This design was run with a modified .lib file in place of the original IHP SG13G2 PDK's. Gate delays, capacitances and power were changed (see the excerpt below), so these are not the results of the original IHP SG13G2. The PDK's .lef, .gds and wire RC files are unchanged.

**src/rtl/prog_fetch_unit.sv**
```systemverilog
// ---------------------------------------------------------------------------
// prog_fetch_unit
//
// Instruction fetch front end sitting between a synchronous-read program
// memory and the decode stage. A program counter issues reads ahead of
// decode, returned words are queued together with their address, and the
// queue drains to decode over a valid/ready handshake. A redirect flushes
// the queue and any read in flight and restarts fetch at the target.
//
// Optional feature macro: PFU_PERF_CNT_EN (adds fetch_cnt / stall_cnt).
//
// Ports
//   clk             in   clock, all state on the rising edge
//   reset           in   asynchronous active-high reset
//   redirect_valid  in   jump taken this cycle
//   redirect_pc     in   jump target
//   mem_en          out  program memory read strobe
//   mem_addr        out  program memory read address
//   mem_rdata       in   memory data, valid the cycle after mem_en
//   ins_valid       out  queue head holds a valid instruction
//   ins_ready       in   decode accepts the head (low = stall)
//   ins             out  head instruction, zero when ins_valid=0
//   ins_pc          out  head instruction address, zero when ins_valid=0
//   fetch_cnt       out  (PFU_PERF_CNT_EN) number of instructions delivered
//   stall_cnt       out  (PFU_PERF_CNT_EN) cycles with ins_valid & !ins_ready
//
// Handshake: an instruction transfers to decode in every cycle where
// ins_valid and ins_ready are both high at the rising edge. ins_valid,
// ins and ins_pc depend on registered state only and never on ins_ready;
// once ins_valid is high the head stays unchanged until it transfers,
// a redirect is taken, or reset is asserted.
// ---------------------------------------------------------------------------
module prog_fetch_unit #(
    parameter int ADDR_W   = 16,
    parameter int INS_W    = 32,
    parameter int FQ_DEPTH = 4,
    parameter int RESET_PC = 0
) (
    input  logic              clk,
    input  logic              reset,
    input  logic              redirect_valid,
    input  logic [ADDR_W-1:0] redirect_pc,
    output logic              mem_en,
    output logic [ADDR_W-1:0] mem_addr,
    input  logic [INS_W-1:0]  mem_rdata,
    output logic              ins_valid,
    input  logic              ins_ready,
    output logic [INS_W-1:0]  ins,
    output logic [ADDR_W-1:0] ins_pc
`ifdef PFU_PERF_CNT_EN
    ,
    output logic [31:0]       fetch_cnt,
    output logic [31:0]       stall_cnt
`endif
);

    localparam int PTR_W = (FQ_DEPTH > 1) ? $clog2(FQ_DEPTH) : 1;
    localparam int CNT_W = PTR_W + 1;

    localparam logic [ADDR_W-1:0] RESET_ADDR = ADDR_W'(RESET_PC);
    localparam logic [CNT_W:0]    DEPTH_C    = (CNT_W + 1)'(FQ_DEPTH);

    // Architectural state
    logic [ADDR_W-1:0] fetch_pc_q, fetch_pc_d;
    logic              inflight_q, inflight_d;
    logic [ADDR_W-1:0] tag_q, tag_d;
    logic [CNT_W-1:0]  count_q, count_d;
    logic [PTR_W-1:0]  rd_ptr_q, rd_ptr_d;
    logic [PTR_W-1:0]  wr_ptr_q, wr_ptr_d;
    logic [ADDR_W-1:0] fq_pc_q  [FQ_DEPTH];
    logic [INS_W-1:0]  fq_ins_q [FQ_DEPTH];

    logic              pop;
    logic              push;
    logic [CNT_W:0]    demand;

    // Head presentation depends only on registered state.
    assign ins_valid = (count_q != '0);
    assign ins       = ins_valid ? fq_ins_q[rd_ptr_q] : '0;
    assign ins_pc    = ins_valid ? fq_pc_q[rd_ptr_q]  : '0;

    always_comb begin
        pop  = ins_valid & ins_ready;
        // A response landing in a redirect cycle belongs to the abandoned
        // path and is dropped.
        push = inflight_q & ~redirect_valid;

        // Slots already promised: queued entries plus the read in flight,
        // minus the entry leaving this cycle. Issuing only while this is
        // below the depth means a push can never meet a full queue.
        demand = {1'b0, count_q} + (CNT_W + 1)'(inflight_q) - (CNT_W + 1)'(pop);

        mem_en   = ~reset & (redirect_valid | (demand < DEPTH_C));
        mem_addr = reset          ? RESET_ADDR  :
                   redirect_valid ? redirect_pc : fetch_pc_q;

        fetch_pc_d = mem_en ? mem_addr + 1'b1 : fetch_pc_q;
        inflight_d = mem_en;
        tag_d      = mem_en ? mem_addr : tag_q;

        wr_ptr_d = wr_ptr_q + PTR_W'(push);
        if (redirect_valid) begin
            // Everything except a same-cycle pop is discarded; restart the
            // read side where the write side stands so the queue is empty.
            count_d  = '0;
            rd_ptr_d = wr_ptr_q;
            wr_ptr_d = wr_ptr_q;
        end else begin
            count_d  = count_q + CNT_W'(push) - CNT_W'(pop);
            rd_ptr_d = rd_ptr_q + PTR_W'(pop);
        end
    end

    always_ff @(posedge clk or posedge reset) begin
        if (reset) begin
            fetch_pc_q <= RESET_ADDR;
            inflight_q <= 1'b0;
            tag_q      <= '0;
            count_q    <= '0;
            rd_ptr_q   <= '0;
            wr_ptr_q   <= '0;
        end else begin
            fetch_pc_q <= fetch_pc_d;
            inflight_q <= inflight_d;
            tag_q      <= tag_d;
            count_q    <= count_d;
            rd_ptr_q   <= rd_ptr_d;
            wr_ptr_q   <= wr_ptr_d;
        end
    end

    always_ff @(posedge clk or posedge reset) begin
        if (reset) begin
            for (int i = 0; i < FQ_DEPTH; i++) begin
                fq_pc_q[i]  <= '0;
                fq_ins_q[i] <= '0;
            end
        end else if (push) begin
            fq_pc_q[wr_ptr_q]  <= tag_q;
            fq_ins_q[wr_ptr_q] <= mem_rdata;
        end
    end

`ifdef PFU_PERF_CNT_EN
    logic [31:0] fetch_cnt_q;
    logic [31:0] stall_cnt_q;

    always_ff @(posedge clk or posedge reset) begin
        if (reset) begin
            fetch_cnt_q <= '0;
            stall_cnt_q <= '0;
        end else begin
            fetch_cnt_q <= fetch_cnt_q + 32'(pop);
            stall_cnt_q <= stall_cnt_q + 32'(ins_valid & ~ins_ready);
        end
    end

    assign fetch_cnt = fetch_cnt_q;
    assign stall_cnt = stall_cnt_q;
`endif

endmodule

```
**config.mk**
```make
export PLATFORM = ihp-sg13g2
export DESIGN_NAME = prog_fetch_unit
export DESIGN_NICKNAME = d
export VERILOG_FILES = /design/src/rtl/prog_fetch_unit.sv
export SDC_FILE = /design/constraint.sdc
export NUM_CORES = 1
export LEC_CHECK = 0
export ABC_AREA = 1
export BUFFER_PORTS_ARGS = -buffer_cell sg13g2_buf_2
export CAP_MARGIN = 10
export CORE_MARGIN = 20
export CORE_UTILIZATION = 45
export DETAILED_ROUTE_END_ITERATION = 7
export HOLD_SLACK_MARGIN = 0.03
export LIB_FILES = /design/modified/sg13g2_stdcell_typ_1p20V_25C.lib
export PLACE_DENSITY_LB_ADDON = 0.15
export SYNTH_ARGS = -nofsm -noshare
export SYNTH_HDL_FRONTEND = slang
export SYNTH_SLANG_ARGS = --single-unit
```
**constraint.sdc**
```tcl
create_clock -name clk -period 6.6 [get_ports clk]
set_input_delay 0.33 -clock clk [delete_from_list [all_inputs] [get_ports clk]]
set_output_delay 0.33 -clock clk [all_outputs]
set_load 0.01 [all_outputs]
```
**ihp-sg13g2_excerpts/config.mk**
```make
# Some lines of ihp-sg13g2/config.mk
# A value set with ?= is a default, which the design's own settings replace.
export DONT_USE_CELLS += \
sg13g2_lgcp_1 \
sg13g2_sighold \
sg13g2_slgcp_1 \
sg13g2_dfrbp_2
export CORE_MARGIN ?= 17.5
export PLACE_DENSITY ?= 0.65
export MIN_ROUTING_LAYER    ?= Metal2
export MAX_ROUTING_LAYER    ?= Metal5
```
**ihp-sg13g2_excerpts/tech.lef**
```lef
# Some lines of ihp-sg13g2/lef/sg13g2_tech.lef
LAYER Metal1
  TYPE ROUTING ;
  DIRECTION HORIZONTAL ;
  PITCH 0.42 ;
  WIDTH 0.16 ;
END Metal1
LAYER Metal2
  TYPE ROUTING ;
  DIRECTION VERTICAL ;
  PITCH 0.48 ;
  WIDTH 0.20 ;
END Metal2
LAYER Metal3
  TYPE ROUTING ;
  DIRECTION HORIZONTAL ;
  PITCH 0.42 ;
  WIDTH 0.20 ;
END Metal3
LAYER Metal4
  TYPE ROUTING ;
  DIRECTION VERTICAL ;
  PITCH 0.48 ;
  WIDTH 0.20 ;
END Metal4
LAYER Metal5
  TYPE ROUTING ;
  DIRECTION HORIZONTAL ;
  PITCH 0.42 ;
  WIDTH 0.20 ;
END Metal5
# Some lines of ihp-sg13g2/lef/sg13g2_stdcell.lef
SITE CoreSite
  CLASS CORE ;
  SIZE 0.48 BY 3.78 ;
END CoreSite
```
**ihp-sg13g2_excerpts/setRC.tcl**
```tcl
# Some lines of ihp-sg13g2/setRC.tcl
# Resistance in kohm and capacitance in pF, per um of wire. Final timing uses extracted values instead.
set_layer_rc -layer Metal2 -resistance 2.53519E-03 -capacitance 1.69121E-04
set_layer_rc -layer Metal3 -resistance 1.54329E-03 -capacitance 1.82832E-04
set_layer_rc -layer Metal4 -resistance 6.31424E-04 -capacitance 1.66454E-04
set_layer_rc -layer Metal5 -resistance 6.84051E-04 -capacitance 8.57431E-05
set_wire_rc -signal -resistance 2.07259E-03 -capacitance 1.73072E-04
set_wire_rc -clock -resistance 2.48603E-03 -capacitance 1.44812E-04
```
**ihp-sg13g2_excerpts/modified/cells.lib**
```liberty
/* Modified .lib (not the original IHP SG13G2 values) */
/* An excerpt, not the whole library; the values are the modified ones that the flow read. It holds,
   for a selection of cell families, the type with the most instances after synthesis. Some cells of
   the worst setup path after layout are included. Some of that path's arcs have their delay table,
   with only the index points near the path's slews and loads. Of an arc's conditions, only those
   that set its delay on the path are kept. Further tables are examples, with their first few index
   points only. Other cells, attributes and tables are omitted. */
/* /design/modified/sg13g2_stdcell_typ_1p20V_25C.lib (modified) */
library (sg13g2_stdcell_typ_1p20V_25C) {
  delay_model : table_lookup;
  capacitive_load_unit (1,pf);
  leakage_power_unit : "1pW";
  time_unit : "1ns";
  voltage_unit : "1V";
  input_threshold_pct_fall : 50;
  input_threshold_pct_rise : 50;
  nom_voltage : 1.2;
  output_threshold_pct_fall : 50;
  output_threshold_pct_rise : 50;
  slew_lower_threshold_pct_fall : 20;
  slew_lower_threshold_pct_rise : 20;
  slew_upper_threshold_pct_fall : 80;
  slew_upper_threshold_pct_rise : 80;
  power_lut_template (POWER_7x7ds1) {
    variable_1 : input_transition_time;
    variable_2 : total_output_net_capacitance;
  }
  lu_table_template (TIMING_DELAY_7x7ds1) {
    variable_1 : input_net_transition;
    variable_2 : total_output_net_capacitance;
  }
  power_lut_template (passive_POWER_7x1ds1) {
    variable_1 : input_transition_time;
  }
  cell (sg13g2_a21oi_1) {
    area : 9.072;
    cell_leakage_power : 112.187;
    pin (Y) {
      direction : "output";
      function : "!((A1*A2)+B1)";
      timing () {
        related_pin : "A1";
        timing_sense : negative_unate;
        timing_type : combinational;
        cell_rise (TIMING_DELAY_7x7ds1) {
          index_1 ("0.0186, 0.0966");
          index_2 ("0.001, 0.0234, 0.039");
          values ( \
            "0.0487866, 0.185851, 0.279485", \
            "0.0755537, 0.219608, 0.313684" \
          );
        }
      }
      internal_power () {
        related_pin : "B1";
        rise_power (POWER_7x7ds1) {
          index_1 ("0.0186, 0.0966, 0.174");
          index_2 ("0.001, 0.0234, 0.039");
          values ( \
            "0.0024914, 0.00298849, 0.00294263", \
            "0.00242536, 0.00271201, 0.00276537", \
            "0.00259645, 0.00262697, 0.00269307" \
          );
        }
      }
    }
    pin (A1) {
      direction : "input";
      capacitance : 0.00271253;
      rise_capacitance : 0.00268733;
      fall_capacitance : 0.00273773;
    }
    pin (A2) {
      direction : "input";
      capacitance : 0.00274454;
      rise_capacitance : 0.00278624;
      fall_capacitance : 0.00270284;
    }
    pin (B1) {
      direction : "input";
      capacitance : 0.00259046;
      rise_capacitance : 0.00265392;
      fall_capacitance : 0.00252701;
    }
  }
  cell (sg13g2_and2_1) {
    area : 9.072;
    cell_leakage_power : 130.73;
    pin (X) {
      direction : "output";
      function : "(A*B)";
      timing () {
        related_pin : "A";
        timing_sense : positive_unate;
        timing_type : combinational;
        cell_rise (TIMING_DELAY_7x7ds1) {
          index_1 ("0.0186, 0.0966");
          index_2 ("0.001, 0.0234");
          values ( \
            "0.0570158, 0.116171", \
            "0.084699, 0.144691" \
          );
        }
      }
    }
    pin (A) {
      direction : "input";
      capacitance : 0.00239001;
      rise_capacitance : 0.00239171;
      fall_capacitance : 0.0023883;
    }
    pin (B) {
      direction : "input";
      capacitance : 0.00238395;
      rise_capacitance : 0.00243413;
      fall_capacitance : 0.00233378;
    }
  }
  cell (sg13g2_buf_1) {
    area : 7.2576;
    cell_leakage_power : 61.7775;
    pin (X) {
      direction : "output";
      function : "A";
      timing () {
        related_pin : "A";
        timing_sense : positive_unate;
        timing_type : combinational;
        cell_rise (TIMING_DELAY_7x7ds1) {
          index_1 ("0.0966, 0.174");
          index_2 ("0.0234, 0.039, 0.0648");
          values ( \
            "0.11789, 0.152371, 0.209105", \
            "0.134915, 0.169331, 0.22616" \
          );
        }
      }
    }
    pin (A) {
      direction : "input";
      capacitance : 0.00199178;
      rise_capacitance : 0.0020176;
      fall_capacitance : 0.00196596;
    }
  }
  cell (sg13g2_buf_2) {
    area : 9.072;
    pin (X) {
      direction : "output";
      function : "A";
      timing () {
        related_pin : "A";
        timing_sense : positive_unate;
        timing_type : combinational;
        cell_fall (TIMING_DELAY_7x7ds1) {
          index_1 ("0.0186, 0.0966");
          index_2 ("0.001, 0.0468, 0.078");
          values ( \
            "0.0482277, 0.0968287, 0.124588", \
            "0.0768897, 0.126518, 0.154344" \
          );
        }
      }
    }
    pin (A) {
      direction : "input";
      capacitance : 0.00230495;
      rise_capacitance : 0.00234344;
      fall_capacitance : 0.00226646;
    }
  }
  cell (sg13g2_dfrbpq_1) {
    area : 48.9888;
    cell_leakage_power : 408.413;
    pin (Q) {
      direction : "output";
      function : "IQ";
      timing () {
        related_pin : "CLK";
        timing_sense : non_unate;
        timing_type : rising_edge;
        cell_rise (TIMING_DELAY_7x7ds1) {
          index_1 ("0.0186, 0.0966");
          index_2 ("0.039, 0.0648");
          values ( \
            "0.180113, 0.228985", \
            "0.206131, 0.254759" \
          );
        }
      }
    }
    pin (CLK) {
      direction : "input";
      capacitance : 0.00254811;
      rise_capacitance : 0.0027318;
      fall_capacitance : 0.00233379;
      internal_power () {
        rise_power (passive_POWER_7x1ds1) {
          index_1 ("0.0186, 0.0966, 0.174");
          values ( \
            "0.0102735, 0.00991427, 0.00993882" \
          );
        }
      }
    }
    pin (D) {
      direction : "input";
      capacitance : 0.00130605;
      rise_capacitance : 0.00129677;
      fall_capacitance : 0.00131534;
    }
    pin (RESET_B) {
      direction : "input";
      capacitance : 0.00467973;
      rise_capacitance : 0.00468886;
      fall_capacitance : 0.00467211;
    }
    ff (IQ,IQN) {
      clear : "RESET_B'";
      clocked_on : "CLK";
      next_state : "D";
    }
  }
  cell (sg13g2_inv_1) {
    area : 5.4432;
    cell_leakage_power : 49.1425;
    pin (Y) {
      direction : "output";
      function : "!(A)";
      timing () {
        related_pin : "A";
        timing_sense : negative_unate;
        timing_type : combinational;
        cell_rise (TIMING_DELAY_7x7ds1) {
          index_1 ("0.0186, 0.0966, 0.174");
          index_2 ("0.001, 0.0234");
          values ( \
            "0.0259115, 0.10697", \
            "0.0501901, 0.160498", \
            "0.0623187, 0.202898" \
          );
        }
      }
    }
    pin (A) {
      direction : "input";
      capacitance : 0.00278143;
      rise_capacitance : 0.00283162;
      fall_capacitance : 0.00273124;
    }
  }
  cell (sg13g2_mux2_1) {
    area : 18.144;
    cell_leakage_power : 216.778;
    pin (X) {
      direction : "output";
      function : "(!S*A0)+(S*A1)";
      timing () {
        related_pin : "S";
        timing_sense : negative_unate;
        timing_type : combinational;
        when : "(A0 * !A1)";
        cell_fall (TIMING_DELAY_7x7ds1) {
          index_1 ("0.0966, 0.174, 0.3294");
          index_2 ("0.001, 0.0234, 0.039");
          values ( \
            "0.175432, 0.242757, 0.279731", \
            "0.197131, 0.264336, 0.301462", \
            "0.228258, 0.295558, 0.332582" \
          );
        }
      }
    }
    pin (A0) {
      direction : "input";
      capacitance : 0.00286397;
      rise_capacitance : 0.0029077;
      fall_capacitance : 0.00282022;
    }
    pin (A1) {
      direction : "input";
      capacitance : 0.00297115;
      rise_capacitance : 0.00301471;
      fall_capacitance : 0.00292759;
    }
    pin (S) {
      direction : "input";
      capacitance : 0.00520182;
      rise_capacitance : 0.00524949;
      fall_capacitance : 0.00515415;
    }
  }
  cell (sg13g2_nand2_1) {
    area : 7.2576;
    cell_leakage_power : 84.4954;
    pin (Y) {
      direction : "output";
      function : "!(A*B)";
      timing () {
        related_pin : "A";
        timing_sense : negative_unate;
        timing_type : combinational;
        cell_rise (TIMING_DELAY_7x7ds1) {
          index_1 ("0.0186, 0.0966");
          index_2 ("0.001, 0.0234");
          values ( \
            "0.0186288, 0.0712254", \
            "0.0358386, 0.106201" \
          );
        }
      }
    }
    pin (A) {
      direction : "input";
      capacitance : 0.00357855;
      rise_capacitance : 0.00363027;
      fall_capacitance : 0.00352683;
    }
    pin (B) {
      direction : "input";
      capacitance : 0.00369287;
      rise_capacitance : 0.00383908;
      fall_capacitance : 0.00354665;
    }
  }
  cell (sg13g2_nor2_1) {
    area : 7.2576;
    cell_leakage_power : 64.6803;
    pin (Y) {
      direction : "output";
      function : "!(A+B)";
      timing () {
        related_pin : "B";
        timing_sense : negative_unate;
        timing_type : combinational;
        cell_fall (TIMING_DELAY_7x7ds1) {
          index_1 ("0.0186, 0.0966, 0.174");
          index_2 ("0.001, 0.0234");
          values ( \
            "0.0160153, 0.0538306", \
            "0.0315334, 0.0874401", \
            "0.0398168, 0.112535" \
          );
        }
      }
      internal_power () {
        related_pin : "B";
        rise_power (POWER_7x7ds1) {
          index_1 ("0.0186, 0.0966");
          index_2 ("0.001, 0.0234");
          values ( \
            "0.00180351, 0.00214083", \
            "0.00173615, 0.00193633" \
          );
        }
      }
    }
    pin (A) {
      direction : "input";
      capacitance : 0.00291905;
      rise_capacitance : 0.00289169;
      fall_capacitance : 0.00294641;
    }
    pin (B) {
      direction : "input";
      capacitance : 0.0028023;
      rise_capacitance : 0.00287306;
      fall_capacitance : 0.00273153;
    }
  }
  cell (sg13g2_o21ai_1) {
    area : 9.072;
    cell_leakage_power : 97.5128;
    pin (Y) {
      direction : "output";
      function : "!((A1+A2)*B1)";
      timing () {
        related_pin : "A1";
        timing_sense : negative_unate;
        timing_type : combinational;
        cell_rise (TIMING_DELAY_7x7ds1) {
          index_1 ("0.0186, 0.0966");
          index_2 ("0.001, 0.0234");
          values ( \
            "0.051468, 0.172193", \
            "0.0734182, 0.197145" \
          );
        }
      }
    }
    pin (A1) {
      direction : "input";
      capacitance : 0.00401214;
      rise_capacitance : 0.00412237;
      fall_capacitance : 0.00390191;
    }
    pin (A2) {
      direction : "input";
      capacitance : 0.00397531;
      rise_capacitance : 0.00419777;
      fall_capacitance : 0.00375286;
    }
    pin (B1) {
      direction : "input";
      capacitance : 0.00381946;
      rise_capacitance : 0.00392655;
      fall_capacitance : 0.00371237;
    }
  }
  cell (sg13g2_xnor2_1) {
    area : 14.5152;
    cell_leakage_power : 142.18;
    pin (Y) {
      direction : "output";
      function : "!(A^B)";
      timing () {
        related_pin : "A";
        timing_sense : non_unate;
        timing_type : combinational;
        cell_rise (TIMING_DELAY_7x7ds1) {
          index_1 ("0.0186, 0.0966, 0.174");
          index_2 ("0.001, 0.0234");
          values ( \
            "0.0397092, 0.136083", \
            "0.0598146, 0.159566", \
            "0.0723045, 0.179848" \
          );
        }
      }
    }
    pin (A) {
      direction : "input";
      capacitance : 0.00635262;
      rise_capacitance : 0.00639013;
      fall_capacitance : 0.00631512;
    }
    pin (B) {
      direction : "input";
      capacitance : 0.00574979;
      rise_capacitance : 0.00577386;
      fall_capacitance : 0.00572572;
    }
  }
}
```
(results with the modified .lib)
The excerpt's cells in the synthesized netlist
Cells by type
  a21oi_1: number 247, area of all instances 2240.8 sq um
  nor2_1: number 234, area of all instances 1698.3 sq um
  dfrbpq_1: number 232, area of all instances 11365.4 sq um
  o21ai_1: number 123, area of all instances 1115.9 sq um
  inv_1: number 123, area of all instances 669.5 sq um
  buf_1: number 89, area of all instances 645.9 sq um
  nand2_1: number 81, area of all instances 587.9 sq um
  mux2_1: number 48, area of all instances 870.9 sq um
  xnor2_1: number 10, area of all instances 145.2 sq um
  and2_1: number 1, area of all instances 9.1 sq um
  buf_2: number 1, area of all instances 9.1 sq um
  types not in the excerpt (15): number 67, area of all instances 778.4 sq um
  total: number 1256, area of all instances 20136.2 sq um

Slew, load and delay along the final worst setup path
With extracted wires. A load is pins plus wire; the timer also models wire resistance, so a delay can differ from the table's value at that load.
Start of the path
  path type: register -> output
  launch clock arrival: 0.2098 ns
Arcs
  dfrbpq_1: timing arc CLK -> Q, transitions rise -> rise, wire delay to the input 0.0000 ns, input transition 0.0184 ns, fanout 8, output load 0.0456 pF, cell delay 0.1920 ns
  buf_1: timing arc A -> X, transitions rise -> rise, wire delay to the input 0.0009 ns, input transition 0.1288 ns, fanout 7, output load 0.0459 pF, cell delay 0.1741 ns
  buf_1: timing arc A -> X, transitions rise -> rise, wire delay to the input 0.0008 ns, input transition 0.1516 ns, fanout 7, output load 0.0449 pF, cell delay 0.1772 ns
  buf_1: timing arc A -> X, transitions rise -> rise, wire delay to the input 0.0004 ns, input transition 0.1487 ns, fanout 7, output load 0.0348 pF, cell delay 0.1543 ns
  buf_1: timing arc A -> X, transitions rise -> rise, wire delay to the input 0.0006 ns, input transition 0.1168 ns, fanout 8, output load 0.0420 pF, cell delay 0.1631 ns
  mux2_1: timing arc S -> X, transitions rise -> fall, wire delay to the input 0.0001 ns, input transition 0.1392 ns, fanout 1, output load 0.0051 pF, cell delay 0.1997 ns
  a21oi_1: timing arc A1 -> Y, transitions fall -> rise, wire delay to the input 0.0000 ns, input transition 0.0409 ns, fanout 1, output load 0.0046 pF, cell delay 0.0790 ns
  nor2_1: timing arc B -> Y, transitions rise -> fall, wire delay to the input 0.0000 ns, input transition 0.0752 ns, fanout 1, output load 0.0032 pF, cell delay 0.0322 ns
  buf_2: timing arc A -> X, transitions fall -> fall, wire delay to the input 0.0000 ns, input transition 0.0276 ns, fanout 1, output load 0.0120 pF, cell delay 0.0631 ns
At the end point
  data arrival time: 1.4475 ns
  data required time: 6.2700 ns
  path slack: 4.8225 ns

(results with the modified .lib)
==> impl_metrics.yaml <==
run_status:
  status: "finished, final reports clean"
cells_and_area:
  drive_gt1_share_pct: 11.9
  regArea_mm2: 0.0114
  final_util_pct: 53.0
  multi_input_area_mm2: 0.00734
  nNetsFinal: 1529
  nFillCells: 2475
  n_antenna_cell: 0
  syn_to_final_growth_pct: 15.6
  fin_cells: 1478
critical_path:
  slowest_delay_ns: 0.20
  timing.rr.end: "fetch_pc_q[2]"
  crit_path_top_delay_cell: "mux2_1"
  critPathCaptureType: "primary output"
  worstPathArrival_ns: 1.45
  path_cells: "buf_1, buf_1, buf_1, buf_1, mux2_1, a21oi_1, nor2_1, buf_2"
  crit_top_cell: "buf_1"
  crit_path_start_kind: "register"
  rrSetupSlack_ns: 5.01
  critical_path_peak_fanout: 8
  reg2reg_from: "count_q[1]"
  r2r.worst_path.cells: 11
  worstSetupPathType: "reg2out"
  cp.required_ns: 6.27
place:
  pre_cts_ws_ns: 4.63
  dpl.cell_count: 1437
  place_hpwl_mm: 28.2
  port_buffers: 117
  gp_congestion: 0.512
sta:
  setup_viol: 0
  setup_slack_ns: 4.82
  slew_headroom_pct: 85.8
  period_minus_slack_ns: 1.78
  worst_pin_slew_ns: 0.356
  fmax_mhz: 563
  tns_ns: 0
  skew_ns: 0.00319
  drv_fanout: 0
  hold_violations: 0
  period_share_pct: 26.9
  rsz0062_at_grt: "false"
  slew_viol_final: 0
global_route:
  antenna_found_initial: 0
  grt_pass1_vias: 9379
  grt_overflow: 0
  grt_util_metal3_pct: 13.4
  track_usage_pct: 7.77
  grt_pass1_wl_mm: 58.9
  grt_util_metal2_pct: 18.1
  grt_use_metal4_pct: 0
  top_usage_layer: "Metal2"
  grt_max_degree: 9
detailed_routing:
  drt-total-wl_mm: 36.8
  drtIter0Drc: 347
  detail_route.first_pass.iterations: 4
  drtAntennaViolNets: 0
  via_per_inst: 5.93
  dr_total_vias: 8758
  drc: 0
  wire_per_inst_um: 24.9
power:
  power_switching_share_pct: 26.5
  power_switching_mw: 1.43
  comb_power_share_pct: 28.0
  power_density_mw_per_mm2: 231
  seqPwrFrac_pct: 51.8
  clkPwrFrac_pct: 20.2
  peakVddDrop_mv: 2.52
  power_leakage_nw: 1290
  fin_total_pwr_mw: 5.38
  internal_power_mw: 3.96
cts:
  h-tree-depth: 3
  cts-root-buf: "buf_8"
  hold_buffers: 0
  clockBufferDepth: 3
  cts_sinks: 232
  clk_pin_slew_ns: 0.02
  cts_setup_buffers: 0
  cts_resized: 0
  cts-buffers-inserted: 38
  cts_tree: "built"
  clk_latency_ns: 0.21
synthesis:
  ys_seq_elements: 232
  syn_avg_cell_area_um2: 16.0
  ys_seq_area_share_pct: 56.4
  muxShareOfSynthArea_pct: 4.33
  synthCells: 1256
  synth_area_mm2: 0.0201
  synth-simple-area-share_pct: 14.2
  syn_nets: 1308
  synth_comb_area_leader: "compound AO/OA/AOI/OAI gates"
  synth_cell_types: 26
  synth_compound_area_share_pct: 17.2
  synth-xor-area-share_pct: 0.721
  synth-warning-count: 1
floorplan:
  die_h_um: 252
  fp.dieW_um: 252
  rows: 55
  start_util_pct: 45.9
  n_tap_cell: 0
  dieArea_mm2: 0.0633
  core_area_mm2: 0.0439
  ios: 118
hold_path:
  hold_path_class: "reg2reg"
  hold_depth: 2
  worstHoldStart: "tag_q[4]"
  min_to: "fq_pc_q[4]"
flow_run:
  cap_violations: 0
worst max path at each step:
| stage | startpoint | to | slack [ns] | depth (start not counted) |
|---|---|---|---|---|
| after CTS | rd_ptr_q[0] | ins[10] | 4.78 | 8 |
| after floorplan | reset | fetch_pc_q[14] | 3.00 | 11 |
| final | rd_ptr_q[0] | ins[10] | 4.82 | 8 |
| after global placement | redirect_valid | fetch_pc_q[15] | 4.68 | 16 |
| after global routing | rd_ptr_q[0] | ins[10] | 4.66 | 8 |
| after detailed placement | redirect_valid | fetch_pc_q[14] | 4.63 | 16 |
power groups by stage:
stage / Clock (mW) / Sequential (mW) / Combinational, mW
5_1_grt: 1.15 / 2.84 / 1.72
3_3_place_gp: 0 / 2.79 / 1.51
3_5_place_dp: 0 / 2.80 / 1.53
2_1_floorplan: 0 / 2.74 / 1.06
6_report: 1.09 / 2.79 / 1.51
4_1_cts: 1.10 / 2.79 / 1.54
cells by family after synthesis:
family / count (synthesis)
buf+inv: 217
simple gates: 371
mux: 48
xor+xnor: 10
flops: 232
compound gates: 378
cell usage after synthesis (all sizes together):
cell type	number	area (um^2)
and2	1	9.07
a21oi	250	2280
mux2	48	871
dfrbpq	232	11400
a21o	5	63.5
o21ai	123	1120
nand2b	6	54.4
nand4	1	10.9
buf	92	715
nor3	23	259
inv	125	711
nand2	83	610
xnor2	10	145
nand3	10	90.7
nor2	238	1740
nor2b	7	63.5
nand3b	2	25.4
flip-flops by register name, indices dropped and copies added (netlist names):
name	flops
fq_ins_q	128
fq_pc_q	64
fetch_pc_q	16
tag_q	16
count_q	3
rd_ptr_q	2
wr_ptr_q	2
inflight_q	1
area by class of cell:
| cell class | instances | area share, % |
|---|---|---|
| clock buffers | 41 | 7.15 |
| inverters | 125 | 3.06 |
| multi-input cells | 807 | 31.6 |
| flip-flops and latches | 232 | 48.8 |
| repair buffers | 273 | 9.42 |
worst max-delay path: cells and delay by family (launching register included):
kind / cells / cell delay (ns)
and+or+nand+nor: 1 / 0.03
buffers and inverters: 5 / 0.72
AOI/OAI and AO/OA: 1 / 0.08
muxes: 1 / 0.20
DFF: 1 / 0.19
layer usage:
layer / routed length [um] / vias to the layer above
Metal3: 17600 / 58
Metal1: - / 4725
Metal2: 18900 / 3975
Metal4: 291 / 0
Metal5: 0 / -
cell usage in the layout, fill, tap and decap left out, types with 6 or more instances in the layout:
master | synthesis | layout
nor2b_1 | 7 | 7
nand2b_1 | 6 | 6
a21oi_1 | 247 | 247
inv_1 | 123 | 123
dfrbpq_1 | 232 | 232
buf_2 | 1 | 117
buf_8 | 0 | 9
mux2_1 | 48 | 48
nor3_1 | 16 | 16
buf_1 | 89 | 156
o21ai_1 | 123 | 123
nand3_1 | 10 | 10
buf_16 | 1 | 32
nand2_1 | 81 | 81
xnor2_1 | 10 | 10
nor2_1 | 234 | 234
nor3_2 | 7 | 7
through the flow:
stage / instance area, um^2 / hold WS, ns
final: 23300 / 0.202
after global routing: 23300 / 0.211
after CTS: 23300 / 0.202
after detailed placement: 21600 / 0.198
after global placement: 21600 / 0.193
after floorplan: 20100 / 0.188
Note: power is estimated with default switching activity, not from simulation.
